File: src/rtl/pattern_detector_if.sv
// Serial-in / match-out bundle for pattern_detector.
// master drives sig and watches out; slave is the detector.
interface pattern_detector_if;
  logic sig;
  logic out;

  modport master (
    output sig,
    input  out
  );

  modport slave (
    input  sig,
    output out
  );
endinterface

File: src/rtl/pattern_detector.sv
// Serial pattern detector with a stretched, registered match flag.
// `PATTERN_OVERLAP_EN selects overlapping matches (fill keeps running).
module pattern_detector #(
  parameter int unsigned PATTERN_LEN = 4,
  parameter logic [PATTERN_LEN-1:0] PATTERN = 4'b1001,
  parameter int unsigned HOLD_CYCLES = 4
) (
  input  logic clk,
  input  logic rst,
  pattern_detector_if.slave bus
);

  localparam int unsigned FW = $clog2(PATTERN_LEN + 1);
  localparam int unsigned HW = 8;

  logic [PATTERN_LEN-1:0] hist_q, hist_d;
  logic [PATTERN_LEN:0]   shift_w;
  logic [FW-1:0]          fill_q, fill_d;
  logic [HW-1:0]          hold_q, hold_d;
  logic                   out_q, out_d;
  logic                   match_w;

  // Window including the bit sampled on this edge; works for PATTERN_LEN=1.
  assign shift_w = {hist_q, bus.sig};
  assign hist_d  = shift_w[PATTERN_LEN-1:0];

  assign match_w = (hist_d == PATTERN) &&
                   (fill_q >= FW'(PATTERN_LEN - 1));

  always_comb begin
    fill_d = fill_q;
    hold_d = '0;
    out_d  = 1'b0;

    if (fill_q != FW'(PATTERN_LEN)) begin
      fill_d = fill_q + FW'(1);
    end
`ifndef PATTERN_OVERLAP_EN
    if (match_w) begin
      fill_d = '0;
    end
`endif

    if (match_w) begin
      hold_d = HW'(HOLD_CYCLES);
      out_d  = 1'b1;
    end else if (hold_q > HW'(1)) begin
      hold_d = hold_q - HW'(1);
      out_d  = 1'b1;
    end
  end

  always_ff @(posedge clk) begin
    if (rst) begin
      hist_q <= '0;
      fill_q <= '0;
      hold_q <= '0;
      out_q  <= 1'b0;
    end else begin
      hist_q <= hist_d;
      fill_q <= fill_d;
      hold_q <= hold_d;
      out_q  <= out_d;
    end
  end

  assign bus.out = out_q;

endmodule

File: src/flat_wrapper.sv
// flat-port wrapper written by rule: the top's interface ports become plain ports
module pattern_detector_flat 
#(
  parameter int unsigned PATTERN_LEN = 4,
  parameter logic [PATTERN_LEN-1:0] PATTERN = 4'b1001,
  parameter int unsigned HOLD_CYCLES = 4
)
  (clk, rst, bus_sig, bus_out);
  pattern_detector_if bus_i ();
  input  logic clk;
  input  logic rst;
  input wire logic [$bits(bus_i.sig)-1:0] bus_sig;
  output wire logic [$bits(bus_i.out)-1:0] bus_out;
  assign bus_i.sig = bus_sig;
  assign bus_out = bus_i.out;
  pattern_detector #(.PATTERN_LEN(PATTERN_LEN), .PATTERN(PATTERN), .HOLD_CYCLES(HOLD_CYCLES)) u_core (.clk(clk), .rst(rst), .bus(bus_i));
endmodule
File: config.mk
export PLATFORM = asap7
export DESIGN_NAME = pattern_detector_flat
export DESIGN_NICKNAME = d
export VERILOG_FILES = /design/src/rtl/pattern_detector_if.sv /design/src/rtl/pattern_detector.sv /design/src/flat_wrapper.sv
export SDC_FILE = /design/constraint.sdc
export NUM_CORES = 1
export LEC_CHECK = 0
export ABC_CLOCK_PERIOD_IN_PS = 370
export BUFFER_PORTS_ARGS = -buffer_cell BUFx2_ASAP7_75t_R
export CAP_MARGIN = 15
export CORE_AREA = 1.2 1.2 5.3 5.5
export CORNER = BC
export DETAILED_ROUTE_END_ITERATION = 7
export DIE_AREA = 0 0 6.5 6.7
export PLACE_DENSITY = 0.81
export SLEW_MARGIN = 5
export SYNTH_ARGS = -nofsm -noshare
export SYNTH_HDL_FRONTEND = slang
export SYNTH_SLANG_ARGS = --single-unit
File: constraint.sdc
# times in ps, capacitances in fF
create_clock -name clk -period 370 [get_ports clk]
set_input_delay 55.5 -clock clk [delete_from_list [all_inputs] [get_ports clk]]
set_output_delay 55.5 -clock clk [all_outputs]
set_load 0.5 [all_outputs]
==> summary.md <==
| Metric | Value |
|---|---|
| Outcome | `completed` |
| Reg clk slew, reported paths | `21 ps` |
| Share of power burned in registers | `0.413` |
| DRT M2 WL | `46 um` |
| Layout Nets | `70` |
| Power, Total | `245 uW` |
| H-tree Lvls | `1` |
| Length of the first detailed-routing pass in iterations | `4` |
| VDD IR-drop max | `0.00505 V` |
| WHS Path Cells | `2` |
| Power per cell area | `22400 nW/um^2` |
| Maximum fanout along the worst path | `12` |
| Hold WS | `32.5 ps` |
| Vert. Die Dim | `6.70 um` |
| Worst Hold End | `u_core.bus.out` |
| Top-area cell type share of the netlist area | `0.442` |
| Crit start category | `register` |
| Number of vias per cell | `5.82` |
| Post-DRT Antenna Nets | `0` |
| #FFs+latches synth | `15` |
| Max Clock Skew | `2.19 ps` |
| PortBufs | `3` |
| Gate power share | `0.386` |
| First-pass GRT wire length | `205 um` |
| CP max stage delay | `52 ps` |
| # IOs | `4` |
| Largest net degree at the start of global routing | `13` |
| DRT iter0 DRCs | `9` |
| CP top delay family | `simple AND/OR/NAND/NOR gates` |
| Post-DP HPWL | `87.7 um` |
| Initial Utilization | `0.604` |
| Worst hold path class | `in2reg` |
| Most common cell after layout, fill and taps aside | `DFFHQNx1` |
| CTS Root Cell | `BUFx2` |
| Tcrit/Tclk final | `0.434` |
| N_diodes | `0` |
| Post-synthesis cell area | `9.90 um^2` |
| Min Tclk post-route | `161 ps` |
| CTS Hold Bufs | `0` |
| Cells after Synth | `64` |
| Leak | `6.42 nW` |
| Avg Cell Area, Syn | `0.155 um^2` |
| Reg2reg setup slack | `209 ps` |
| Final WS setup | `209 ps` |
| Most frequent cells in the layout | `15 x DFFHQNx1, 6 x BUFx2, 5 x INVx1, 5 x AND4x2, 4 x AND2x2` |
| Post-route cell area | `10.9 um^2` |
| Worst slew pin tran | `66.5 ps` |
| GR Overflow Total | `0` |
| Area leader, netlist | `DFFHQNx1` |
| Max Cap Viol | `0` |
| Die ar. | `43.6 um^2` |
| RSZ-0062 raised after global routing | `false` |
| # setup viols final | `0` |
| Hold Fails Final Rpt | `0` |
| Ys Warns | `1` |
| Cell Chain, Critical Path | `OA21x2, OR4x1, AND5x2` |
| Placed Cells | `92` |
| Fin util | `0.666` |
| Setup TNS | `0 ps` |
| Capturing point of the worst reg2reg path | `u_core.hold_q[6]` |
| Final WL | `115 um` |
| Vias in the first global route | `523` |
| Slew headroom | `0.792` |
| Worst path buffer plus inverter count | `0` |
| Clk Latency, worst-skew pair | `32 ps` |
| Via count | `559` |
| GP Congestion | `0.451` |
| CTS tree | `built` |
| Max Slew Vio Count | `0` |
| Hold_sp | `rst` |
| R2R depth | `3` |
| Cts repair resizes | `0` |
| Share of post-route cells with drive strength above 1 | `0.409` |
| Sw Ratio | `0.300` |
| # rows | `15` |
| Worst EP required | `401 ps` |
| Fin cells | `96` |
| Critical R2R Launch | `u_core.fill_q[1]` |
| CTS sink count | `15` |
| Slowest-stage cell, CP | `OR4x1` |
| M4 WL | `11 um` |
| WP data arrival | `192 ps` |
| Int Pwr | `172 uW` |
| Syn_nets | `67` |
| Critical path type | `reg2reg` |
| Crit end category | `register` |
| Die width | `6.50 um` |
| Highest clock rate | `6230 MHz` |
| Top cells by area, synth | `DFFHQNx1 44%, AND5x2 5.9%, AND4x2 5.9%, AND2x2 3.5%, AOI21x1 3.5%` |
| Proportion of synthesized chip area in sequential cells | `0.442` |
| Net Sw Power | `73.5 uW` |
| CTS Buf Count | `3` |
| Synth unique cells | `24` |
| Routed length on M3 | `55 um` |
| Remaining DRCs | `0` |
| Total GRT Usage | `0.0369` |
| CTS Buffer Depth | `2` |
| Post-CTS Setup Repair Bufs | `0` |
| Core area | `16.4 um^2` |
| Cell area after placement | `10.5 um^2` |
| WL/cell | `1.20 um` |
| Clock share of power | `0.201` |
| Placement Setup Slack | `204 ps` |
| Area Overhead vs Synth | `10.3%` |
## flip-flops by register name (all words and copies together), names as in the netlist
| register | cells |
|---|---|
| u_core.hist_q | 3 |
| u_core.fill_q | 3 |
| u_core.hold_q | 8 |
| u_core.bus.out | 1 |
## worst register-to-register path: stages, from the launching register on
cell	delay, ps
DFFHQNx1	51
OA21x2	24
OR4x1	52
AND5x2	34
## power groups by stage
stage / clock (mW) / combinational, mW / sequential [mW]
floorplan: 0 / 0.100 / 0.0961
global placement: 0 / 0.0939 / 0.104
detailed placement: 0 / 0.0947 / 0.104
CTS: 0.0498 / 0.0948 / 0.101
global route: 0.0519 / 0.0979 / 0.103
finish: 0.0494 / 0.0945 / 0.101
## cell usage after synthesis, drive strengths merged
| cell | n |
|---|---|
| DFFHQN | 15 |
| AND4 | 7 |
| BUF | 5 |
| INV | 5 |
| AND2 | 4 |
| AND3 | 3 |
| AND5 | 3 |
| AOI21 | 3 |
| XNOR2 | 3 |
| AO21 | 2 |
| NAND2 | 2 |
| NAND3 | 2 |
| NOR2 | 2 |
| OA21 | 2 |
| XOR2 | 2 |
| AO32 | 1 |
| OAI21 | 1 |
| OR3 | 1 |
| OR4 | 1 |
## kinds of logic after synthesis
| kind of cell | count (synthesis) | share of synthesized area |
|---|---|---|
| buffers and inverters | 10 | 0.0751 |
| AO/OA/AOI/OAI | 9 | 0.0972 |
| XOR/XNOR | 5 | 0.0825 |
| AND/OR/NAND/NOR | 25 | 0.303 |
| flip-flops | 15 | 0.442 |
## per-layer routing
metal | part of all wire | global-route usage | vias to the layer above
M5 | 0.017 | 0.0123 | 0
M7 | 0 | 0 | -
M1 | - | - | 225
M6 | 0 | 0 | 0
M3 | 0.48 | 0.0663 | 30
M2 | 0.40 | 0.0868 | 299
M4 | 0.096 | 0.0155 | 5
## worst max path at each step
stage	start	endpoint	slack [ps]	cells after the start
after floorplan	rst	u_core.hold_q[1]	222	4
after global placement	bus_sig	u_core.hold_q[6]	205	4
after detailed placement	bus_sig	u_core.hold_q[6]	204	4
after CTS	u_core.fill_q[1]	u_core.hold_q[6]	210	3
after global routing	u_core.fill_q[1]	u_core.hold_q[6]	206	3
final	u_core.fill_q[1]	u_core.hold_q[6]	209	3
## layout make-up
cell class / instances / area [um^2]
Multi-Input combinational cell: 39 / 4.78
Fill cell: 71 / 5.48
Timing Repair Buffer: 3 / 0.219
Clock buffer: 4 / 0.452
Sequential cell: 15 / 4.37
Inverter: 5 / 0.219
Tap cell: 30 / 0.875
Power figures use the tool's default switching activity.
